--- config.mk ---
export PLATFORM = asap7
export DESIGN_NAME = game_sequencer
export DESIGN_NICKNAME = d
export VERILOG_FILES = /design/src/rtl/game_sequencer.sv
export SDC_FILE = /design/constraint.sdc
export NUM_CORES = 1
export LEC_CHECK = 0
export BUFFER_PORTS_ARGS = -buffer_cell BUFx2_ASAP7_75t_R
export CORE_ASPECT_RATIO = 1.2
export CORE_MARGIN = 1
export CORE_UTILIZATION = 55
export CORNER = BC
export CTS_CLUSTER_DIAMETER = 8
export DETAILED_ROUTE_END_ITERATION = 10
export GPL_TIMING_DRIVEN = 0
export PLACE_DENSITY_LB_ADDON = 0.25
export SLEW_MARGIN = 20
export SYNTH_ARGS = -nofsm -noshare
export SYNTH_HDL_FRONTEND = slang
export SYNTH_SLANG_ARGS = --single-unit
--- constraint.sdc ---
# times in ps, capacitances in fF
create_clock -name clk -period 330 [get_ports clk]
set_clock_uncertainty 10 [all_clocks]
set_input_delay 66 -clock clk [delete_from_list [all_inputs] [get_ports clk]]
set_output_delay 66 -clock clk [all_outputs]
set_load 2 [all_outputs]
--- src/rtl/game_sequencer.sv ---
// rtl/game_sequencer.sv - game phase FSM with lives/score/wave and gated move/bullet ticks (optional HIGH_SCORE_EN)
module game_sequencer #(
  parameter int LIVES_INIT   = 3,
  parameter int SCORE_W      = 14,
  parameter int WAVE_W       = 4,
  parameter int WAVE_MAX     = 9,
  parameter int MOVE_DIV     = 1666666,
  parameter int BULLET_DIV   = 4,
  parameter int DYING_CYCLES = 50000000
) (
  input  logic               clk,
  input  logic               rst,
  input  logic               start_btn,
  input  logic               pause_btn,
  input  logic               player_hit,
  input  logic               enemy_killed,
  input  logic               wave_clear,
  output logic [2:0]         state,
  output logic               play_en,
  output logic               move_tick,
  output logic               bullet_tick,
  output logic               respawn,
  output logic [2:0]         lives,
  output logic [SCORE_W-1:0] score,
  output logic [WAVE_W-1:0]  wave
`ifdef HIGH_SCORE_EN
  ,
  output logic [SCORE_W-1:0] hi_score
`endif
);

  localparam int MW = (MOVE_DIV > 1) ? $clog2(MOVE_DIV) : 1;
  localparam int BW = (BULLET_DIV > 1) ? $clog2(BULLET_DIV) : 1;
  localparam int DW = (DYING_CYCLES > 1) ? $clog2(DYING_CYCLES) : 1;

  localparam logic [MW-1:0]     MOVE_LAST   = MW'(MOVE_DIV - 1);
  localparam logic [BW-1:0]     BULLET_LAST = BW'(BULLET_DIV - 1);
  localparam logic [DW-1:0]     DYING_LAST  = DW'(DYING_CYCLES - 1);
  localparam logic [WAVE_W-1:0] WAVE_TOP    = WAVE_W'(WAVE_MAX);
  localparam logic [WAVE_W-1:0] WAVE_ONE    = WAVE_W'(1);
  localparam logic [2:0]        LIVES_LOAD  = 3'(LIVES_INIT);

  typedef enum logic [2:0] {
    S_ATTRACT = 3'd0,
    S_PLAY    = 3'd1,
    S_PAUSE   = 3'd2,
    S_DYING   = 3'd3,
    S_OVER    = 3'd4
  } state_t;

  state_t state_q, state_d;

  logic start_prev, pause_prev;
  logic start_press, pause_press;
  logic load_game, score_inc, wave_inc, respawn_d;

  logic [MW-1:0] move_cnt;
  logic [BW-1:0] bullet_cnt;
  logic [DW-1:0] dying_cnt;

  // Button history; it follows the level even during rst so a button held through reset is not a press
  always_ff @(posedge clk) begin
    start_prev <= start_btn;
    pause_prev <= pause_btn;
  end

  assign start_press = start_btn & ~start_prev;
  assign pause_press = pause_btn & ~pause_prev;

  // Next-state and per-cycle game events; hit outranks pause in PLAY
  always_comb begin
    state_d   = state_q;
    load_game = 1'b0;
    score_inc = 1'b0;
    wave_inc  = 1'b0;
    respawn_d = 1'b0;
    case (state_q)
      S_ATTRACT: begin
        if (start_press) begin
          state_d   = S_PLAY;
          load_game = 1'b1;
          respawn_d = 1'b1;
        end
      end
      S_PLAY: begin
        score_inc = enemy_killed;
        wave_inc  = wave_clear;
        respawn_d = wave_clear;
        if (player_hit) begin
          state_d = S_DYING;
        end else if (pause_press) begin
          state_d = S_PAUSE;
        end
      end
      S_PAUSE: begin
        if (pause_press) begin
          state_d = S_PLAY;
        end
      end
      S_DYING: begin
        if (dying_cnt == DYING_LAST) begin
          if (lives != 3'd0) begin
            state_d   = S_PLAY;
            respawn_d = 1'b1;
          end else begin
            state_d = S_OVER;
          end
        end
      end
      S_OVER: begin
        if (start_press) begin
          state_d = S_ATTRACT;
        end
      end
      default: state_d = S_ATTRACT;
    endcase
  end

  // State register plus registered play_en and respawn pulse
  always_ff @(posedge clk) begin
    if (rst) begin
      state_q <= S_ATTRACT;
      play_en <= 1'b0;
      respawn <= 1'b0;
    end else begin
      state_q <= state_d;
      play_en <= (state_d == S_PLAY);
      respawn <= respawn_d;
    end
  end

  assign state = state_q;

  // Lives, saturating score and wrapping 1-based wave
  always_ff @(posedge clk) begin
    if (rst) begin
      lives <= 3'd0;
      score <= '0;
      wave  <= WAVE_ONE;
    end else begin
      if (load_game) begin
        lives <= LIVES_LOAD;
      end else if (state_q == S_PLAY && player_hit && lives != 3'd0) begin
        lives <= lives - 3'd1;
      end
      if (load_game) begin
        score <= '0;
      end else if (score_inc && !(&score)) begin
        score <= score + 1'b1;
      end
      if (load_game) begin
        wave <= WAVE_ONE;
      end else if (wave_inc) begin
        wave <= (wave == WAVE_TOP) ? WAVE_ONE : wave + 1'b1;
      end
    end
  end

  // DYING dwell counter, idle at zero outside DYING
  always_ff @(posedge clk) begin
    if (rst) begin
      dying_cnt <= '0;
    end else if (state_q == S_DYING) begin
      dying_cnt <= dying_cnt + 1'b1;
    end else begin
      dying_cnt <= '0;
    end
  end

  // Move/bullet prescalers: run in PLAY, hold in PAUSE, and a wrap that would land outside PLAY waits at the last count
  always_ff @(posedge clk) begin
    if (rst) begin
      move_cnt    <= '0;
      bullet_cnt  <= '0;
      move_tick   <= 1'b0;
      bullet_tick <= 1'b0;
    end else begin
      move_tick   <= 1'b0;
      bullet_tick <= 1'b0;
      if (state_d == S_PLAY && state_q != S_PLAY && state_q != S_PAUSE) begin
        move_cnt   <= '0;
        bullet_cnt <= '0;
      end else if (state_q == S_PLAY) begin
        if (move_cnt != MOVE_LAST) begin
          move_cnt <= move_cnt + 1'b1;
        end else if (state_d == S_PLAY) begin
          move_cnt  <= '0;
          move_tick <= 1'b1;
          if (bullet_cnt == BULLET_LAST) begin
            bullet_cnt  <= '0;
            bullet_tick <= 1'b1;
          end else begin
            bullet_cnt <= bullet_cnt + 1'b1;
          end
        end
      end
    end
  end

`ifdef HIGH_SCORE_EN
  // Best score so far, captured when a game ends
  always_ff @(posedge clk) begin
    if (rst) begin
      hi_score <= '0;
    end else if (state_d == S_OVER && state_q != S_OVER && score > hi_score) begin
      hi_score <= score;
    end
  end
`endif

endmodule

==> impl_metrics.json, run 1 <==
{
  "status": "complete, no violations",
  "cts.sinks": 79,
  "slowest_delay_ps": 51,
  "p_sw_uw": 181.7,
  "initial_core_util": 0.5708,
  "dr_wl_m4_microns": 68,
  "fill_cells": 539,
  "pwr-share-comb": 0.081,
  "wl_m3_microns": 476,
  "p_per_area_nw_per_um2": 12470,
  "die_width_microns": 11.29,
  "final.setup.tns_ps": 0,
  "postSynthCellCount": 452,
  "first_global_vias": 3823,
  "worstHoldStart": "pause_btn",
  "vias_per_cell": 6.862,
  "worst-endpoint-required_ps": 358,
  "overflow": 0,
  "synth_compound_area_frac": 0.1478,
  "final_cell_mix": "DFFHQNx1 (79), INVx1 (58), BUFx2 (48)",
  "firstDrtPassIters": 3,
  "max_clock_freq_ghz": 3.197,
  "p_clk_frac": 0.461,
  "yosys.area.top_type": "DFFHQNx1",
  "crit_type": "flop to flop",
  "netlist.area_leader.share": 0.4047,
  "htreeDepth": 3,
  "power_frac_seq": 0.459,
  "hold_path_class": "input pin to flop",
  "ant_nets": 0,
  "tritoncts": "built",
  "grt_usage": 0.08230,
  "area_growth_pct": 13.42,
  "synth_fa_ha_area_frac": 0,
  "period_needed_ps": 312.8,
  "regArea_sq_um": 23.04,
  "fin_area_sq_um": 64.56,
  "path_common_cell": "OR5x1",
  "crit_slowest_cell": "DFFHQNx1",
  "grt_first_pass_wirelength_microns": 1633,
  "cp-start-kind": "flop",
  "internal_power_uw": 623.2,
  "fin_util": 0.6474,
  "routed_wl_microns": 964,
  "dp_hpwl_microns": 711.2,
  "synth-xor-area-share": 0.03099,
  "cp.depth": 8,
  "setup_viol": 0,
  "p_leak_nw": 42.01,
  "routabilityCongestion": 0.5513,
  "clock_tree.root_cell": "BUFx4",
  "diodes": 0,
  "endpoint": "move_cnt[20]",
  "final_common_cell": "DFFHQNx1",
  "synth_area_leaders": "DFFHQNx1 (40%), AND3x1 (7.1%), NAND2x1 (5.2%), OAI21x1 (4.5%), INVx1 (4.5%)",
  "synth-simple-area-share": 0.3445,
  "end_kind": "flop",
  "drv_slew": 0,
  "clk_path_buf_depth": 2,
  "dieArea_sq_um": 148.3,
  "wl_m2_microns": 386,
  "grt_max_degree": 15,
  "crit_family": "simple AND/OR/NAND/NOR gates",
  "cts_setup_buffers": 0,
  "clk_latency_ps": 48,
  "cts.reportedPaths.clkPinSlew_ps": 20,
  "crit_start": "move_cnt[3]",
  "syn_area_per_cell_sq_um": 0.1259,
  "die_y_microns": 13.14,
  "hold_buffers": 0,
  "rsz0062_at_grt": "false",
  "routedWlPerCell_microns": 1.659,
  "syn_area_sq_um": 56.92,
  "yosys_register_bits": 79,
  "hold_viol_final": 0,
  "synth_comb_area_leader": "simple AND/OR/NAND/NOR gates",
  "synth_warnings": 1,
  "cts_made_buffers": 9,
  "r2r-start": "move_cnt[3]",
  "swShare": 0.2258,
  "p_total_uw": 805.0,
  "post_cts_resized": 0,
  "arrival_ps": 340,
  "via_count": 3987,
  "placed_cell_area_sq_um": 61.66,
  "maxCapViolCount": 0,
  "r2r-end": "move_cnt[20]",
  "worstPathMaxFanout": 8,
  "path_buf_inv": 1,
  "r2r_slack_ps": 17,
  "ff2ff_path_depth": 8,
  "num_rows": 40,
  "final_nets": 503,
  "synthesis.nets": 459,
  "drive_above_1_share": 0.3154,
  "multi_input_area_sq_um": 29.79,
  "drc": 0,
  "core_sq_um": 99.73,
  "cp_cell_sequence": "OR5x1, BUFx3, OR5x2, OR5x1, OR3x2, OR4x1, AND4x1, AOI211x1",
  "io_buffers": 33,
  "ys_seq_area_frac": 0.4047,
  "timing.slew.headroom": 0.8140,
  "worst_pin_slew_ps": 59.53,
  "ioPinCount": 35,
  "final.period_utilization": 0.9478,
  "synth_cell_types": 32,
  "peakVddDrop_mv": 4.702,
  "dr.first_iter.drc_count": 98
}
final cells by class:
cell class,instances,share of cell area
buffer,19,0.02416
clock buffer,14,0.04178
clock inverter,2,0.003162
inverter,58,0.03930
multi-input combinational,296,0.4614
sequential,79,0.3568
tap,80,0.03613
timing repair buffer,33,0.03726
registers in the layout, indices dropped and copies added (netlist names):
register and flops:
start_prev 1, dying_cnt 26, move_tick 1, bullet_tick 1, lives 3, pause_prev 1
respawn 1, play_en 1, move_cnt 21, score 14, state 3, bullet_cnt 2
wave 4
metal layers:
metal | up-vias | GRT usage | share of wire
M1 | 1642 | - | -
M2 | 2132 | 0.1882 | 0.40
M3 | 180 | 0.1620 | 0.49
M4 | 33 | 0.02023 | 0.071
M5 | 0 | 0.03202 | 0.033
M6 | 0 | 0 | 0
M7 | - | 0 | 0
power by group through the flow:
stage	Clock, mW	Combinational (mW)	Sequential [mW]
5_1_grt	0.382	0.0681	0.369
6_report	0.371	0.0651	0.369
3_3_place_gp	0	0.0645	0.384
3_5_place_dp	0	0.0652	0.384
4_1_cts	0.372	0.0654	0.369
2_1_floorplan	0	0.0524	0.383
worst min-delay path by stage:
stage                             to  slack [ps]  depth (start not counted)
after floorplan             lives[2]          26                          1
after global placement      lives[2]          27                          1
after detailed placement    lives[2]          28                          1
after CTS                 start_prev           8                          1
after global routing      start_prev           7                          1
final                     pause_prev           9                          1
through the flow:
stage	setup WS, ps	instances	hold WS, ps
finish	17.23	581	8.576
global route	10.50	581	6.791
CTS	18.95	581	8.051
detailed placement	20.63	565	28.16
global placement	22.62	565	26.93
floorplan	34.39	452	25.81
cell families (layout without fill, tap and decap cells):
kind of cell    after synthesis  in the layout
flops                        79             79
buf+inv                      77            126
simple gates                210            210
xor+xnor                     11             11
compound gates               75             75
Yosys cell counts:
| cell type | count |
|---|---|
| AND2x2 | 20 |
| AND3x1 | 46 |
| AND4x1 | 7 |
| AND5x1 | 4 |
| AO21x1 | 15 |
| AO32x1 | 1 |
| AOI211x1 | 3 |
| AOI21x1 | 6 |
| BUFx2 | 15 |
| BUFx3 | 2 |
| BUFx6f | 2 |
| DFFHQNx1 | 79 |
| INVx1 | 58 |
| NAND2x1 | 34 |
| NAND3x1 | 1 |
| NOR2x1 | 12 |
| NOR3x1 | 1 |
| OA211x2 | 15 |
| OA21x2 | 12 |
| OA31x2 | 1 |
| OAI21x1 | 22 |
| OR2x2 | 19 |
| OR2x4 | 3 |
| OR3x1 | 28 |
| OR3x2 | 2 |
| OR3x4 | 3 |
| OR4x1 | 18 |
| OR4x2 | 3 |
| OR5x1 | 8 |
| OR5x2 | 1 |
| XNOR2x2 | 5 |
| XOR2x2 | 6 |
(Power assumes the default switching activity.)
==> inputs of run 2 (changes only) <==
--- a/config.mk
+++ b/config.mk
@@ -8,7 +8,7 @@
 export BUFFER_PORTS_ARGS = -buffer_cell BUFx2_ASAP7_75t_R
 export CORE_ASPECT_RATIO = 1.2
 export CORE_MARGIN = 1
-export CORE_UTILIZATION = 55
+export CORE_UTILIZATION = 47
 export CORNER = BC
 export CTS_CLUSTER_DIAMETER = 8
 export DETAILED_ROUTE_END_ITERATION = 10
==> constraint.sdc (replaced) <==
# times in ps, capacitances in fF
create_clock -name clk -period 370 [get_ports clk]
set_clock_uncertainty 10 [all_clocks]
set_input_delay 74 -clock clk [delete_from_list [all_inputs] [get_ports clk]]
set_output_delay 74 -clock clk [all_outputs]
set_load 2 [all_outputs]
==> impl_metrics.json, run 2 (synthesis gave the netlist of run 1 again) <==
{
  "drc": 0,
  "rsz0062_at_grt": "false",
  "ant_nets": 0,
  "overflow": 0,
  "fill_cells": 616,
  "clk_latency_ps": 49,
  "crit_slowest_cell": "DFFHQNx1",
  "r2r_slack_ps": 53,
  "worstPathMaxFanout": 8,
  "grt_usage": 0.07446,
  "final.period_utilization": 0.8575,
  "slowest_delay_ps": 51,
  "arrival_ps": 346,
  "path_common_cell": "OR5x1",
  "num_rows": 44,
  "fin_util": 0.5426,
  "cts.sinks": 79,
  "htreeDepth": 3,
  "reg_top3": "dying_cnt (26), move_cnt (21), score (14)",
  "via_count": 3942,
  "first_global_vias": 3804,
  "max_clock_freq_ghz": 3.152,
  "firstDrtPassIters": 4,
  "p_per_area_nw_per_um2": 10270,
  "period_needed_ps": 317.3,
  "maxCapViolCount": 0,
  "grt_max_degree": 16,
  "io_buffers": 33,
  "core_sq_um": 118.7,
  "hold_path_class": "input pin to flop",
  "status": "complete, no violations",
  "m4_usage": 0.02227,
  "final_nets": 503,
  "grt_busiest_layer": "M2",
  "cts_made_buffers": 9,
  "largest-register": "dying_cnt",
  "cp-start-kind": "flop",
  "drv_slew": 0,
  "initial_core_util": 0.4796,
  "final.setup.tns_ps": 0,
  "final_cell_mix": "DFFHQNx1 (79), INVx1 (58), BUFx2 (48)",
  "peakVddDrop_mv": 4.262,
  "path_buf_inv": 1,
  "dieArea_sq_um": 169.3,
  "multi_input_area_sq_um": 29.79,
  "diodes": 0,
  "worst_pin_slew_ps": 59.17,
  "grtUsagem3": 0.1480,
  "regArea_sq_um": 23.04,
  "tritoncts": "built",
  "routed_wl_microns": 991,
  "clock_tree.root_cell": "BUFx4",
  "grt_first_pass_wirelength_microns": 1659,
  "globalRoutem2Util": 0.1625,
  "die_width_microns": 12.05,
  "vias_per_cell": 6.693,
  "dp_hpwl_microns": 724.7,
  "crit_family": "simple AND/OR/NAND/NOR gates",
  "cts_setup_buffers": 0,
  "die_y_microns": 14.06,
  "timing.slew.headroom": 0.8151,
  "area_growth_pct": 13.14,
  "p_leak_nw": 41.34,
  "setup_viol": 0,
  "drive_above_1_share": 0.3154,
  "post_cts_resized": 0,
  "clk_path_buf_depth": 2,
  "cp_cell_sequence": "OR5x1, BUFx3, OR5x2, OR5x1, OR3x2, OR4x1, AND4x1, AOI211x1",
  "ioPinCount": 35,
  "cts.reportedPaths.clkPinSlew_ps": 21,
  "end_kind": "flop",
  "hold_buffers": 0,
  "hold_viol_final": 0,
  "routabilityCongestion": 0.5204,
  "dr.first_iter.drc_count": 78,
  "worst-endpoint-required_ps": 399,
  "largest_reg_flops": 26,
  "final_common_cell": "DFFHQNx1",
  "crit_type": "flop to flop",
  "routedWlPerCell_microns": 1.683
}
-- run 2: cell types whose count changed in the layout (fill, tap and decap cells not counted), sizes merged --
| cell | before | now |
|---|---|---|
| BUF | 66 | 63 |
| CKINVDC | 0 | 1 |
| INV | 60 | 62 |
-- run 2: layout make-up --
class | instances | area share
Buffer | 19 | 0.02422
Sequential cell | 79 | 0.3577
Inverter | 58 | 0.03939
Timing Repair Buffer | 33 | 0.03736
Tap cell | 88 | 0.03985
Multi-Input combinational cell | 296 | 0.4625
Clock buffer | 11 | 0.02785
Clock inverter | 5 | 0.01109
-- run 2: stage by stage --
| step | instance area [sq um] | hold WS (ps) | power (mW) | setup WS (ps) | cells |
|---|---|---|---|---|---|
| finish | 64.40 | 15.53 | 0.6615 | 52.73 | 589 |
| global route | 64.40 | 12.77 | 0.6759 | 47.04 | 589 |
| CTS | 64.40 | 14.35 | 0.6643 | 55.13 | 589 |
| detailed placement | 61.89 | 28.14 | 0.4003 | 59.81 | 573 |
| global placement | 61.89 | 27.01 | 0.4000 | 60.95 | 573 |
| floorplan | 56.92 | 25.81 | 0.3885 | 74.39 | 452 |
-- run 2: path summary, 6_finish.rpt --
check	to	from	cells after the start
max	move_cnt[20]	move_cnt[3]	8
min	start_prev	start_btn	1
max reg2reg	move_cnt[20]	move_cnt[3]	8
min reg2reg	move_cnt[15]	move_cnt[15]	1
-- run 2: report_power, final --
part / internal (mW) / total, mW / switching (mW)
Sequential: 0.325 / 0.329 / 0.00384
Combinational: 0.0243 / 0.0581 / 0.0338
Clock: 0.141 / 0.274 / 0.133
Total: 0.490 / 0.662 / 0.171
-- run 2: routing by layer --
metal / vias up / wire (microns)
M5: 0 / 31
M1: 1642 / -
M7: - / 0
M3: 154 / 495
M2: 2114 / 397
M4: 32 / 67
M6: 0 / 0
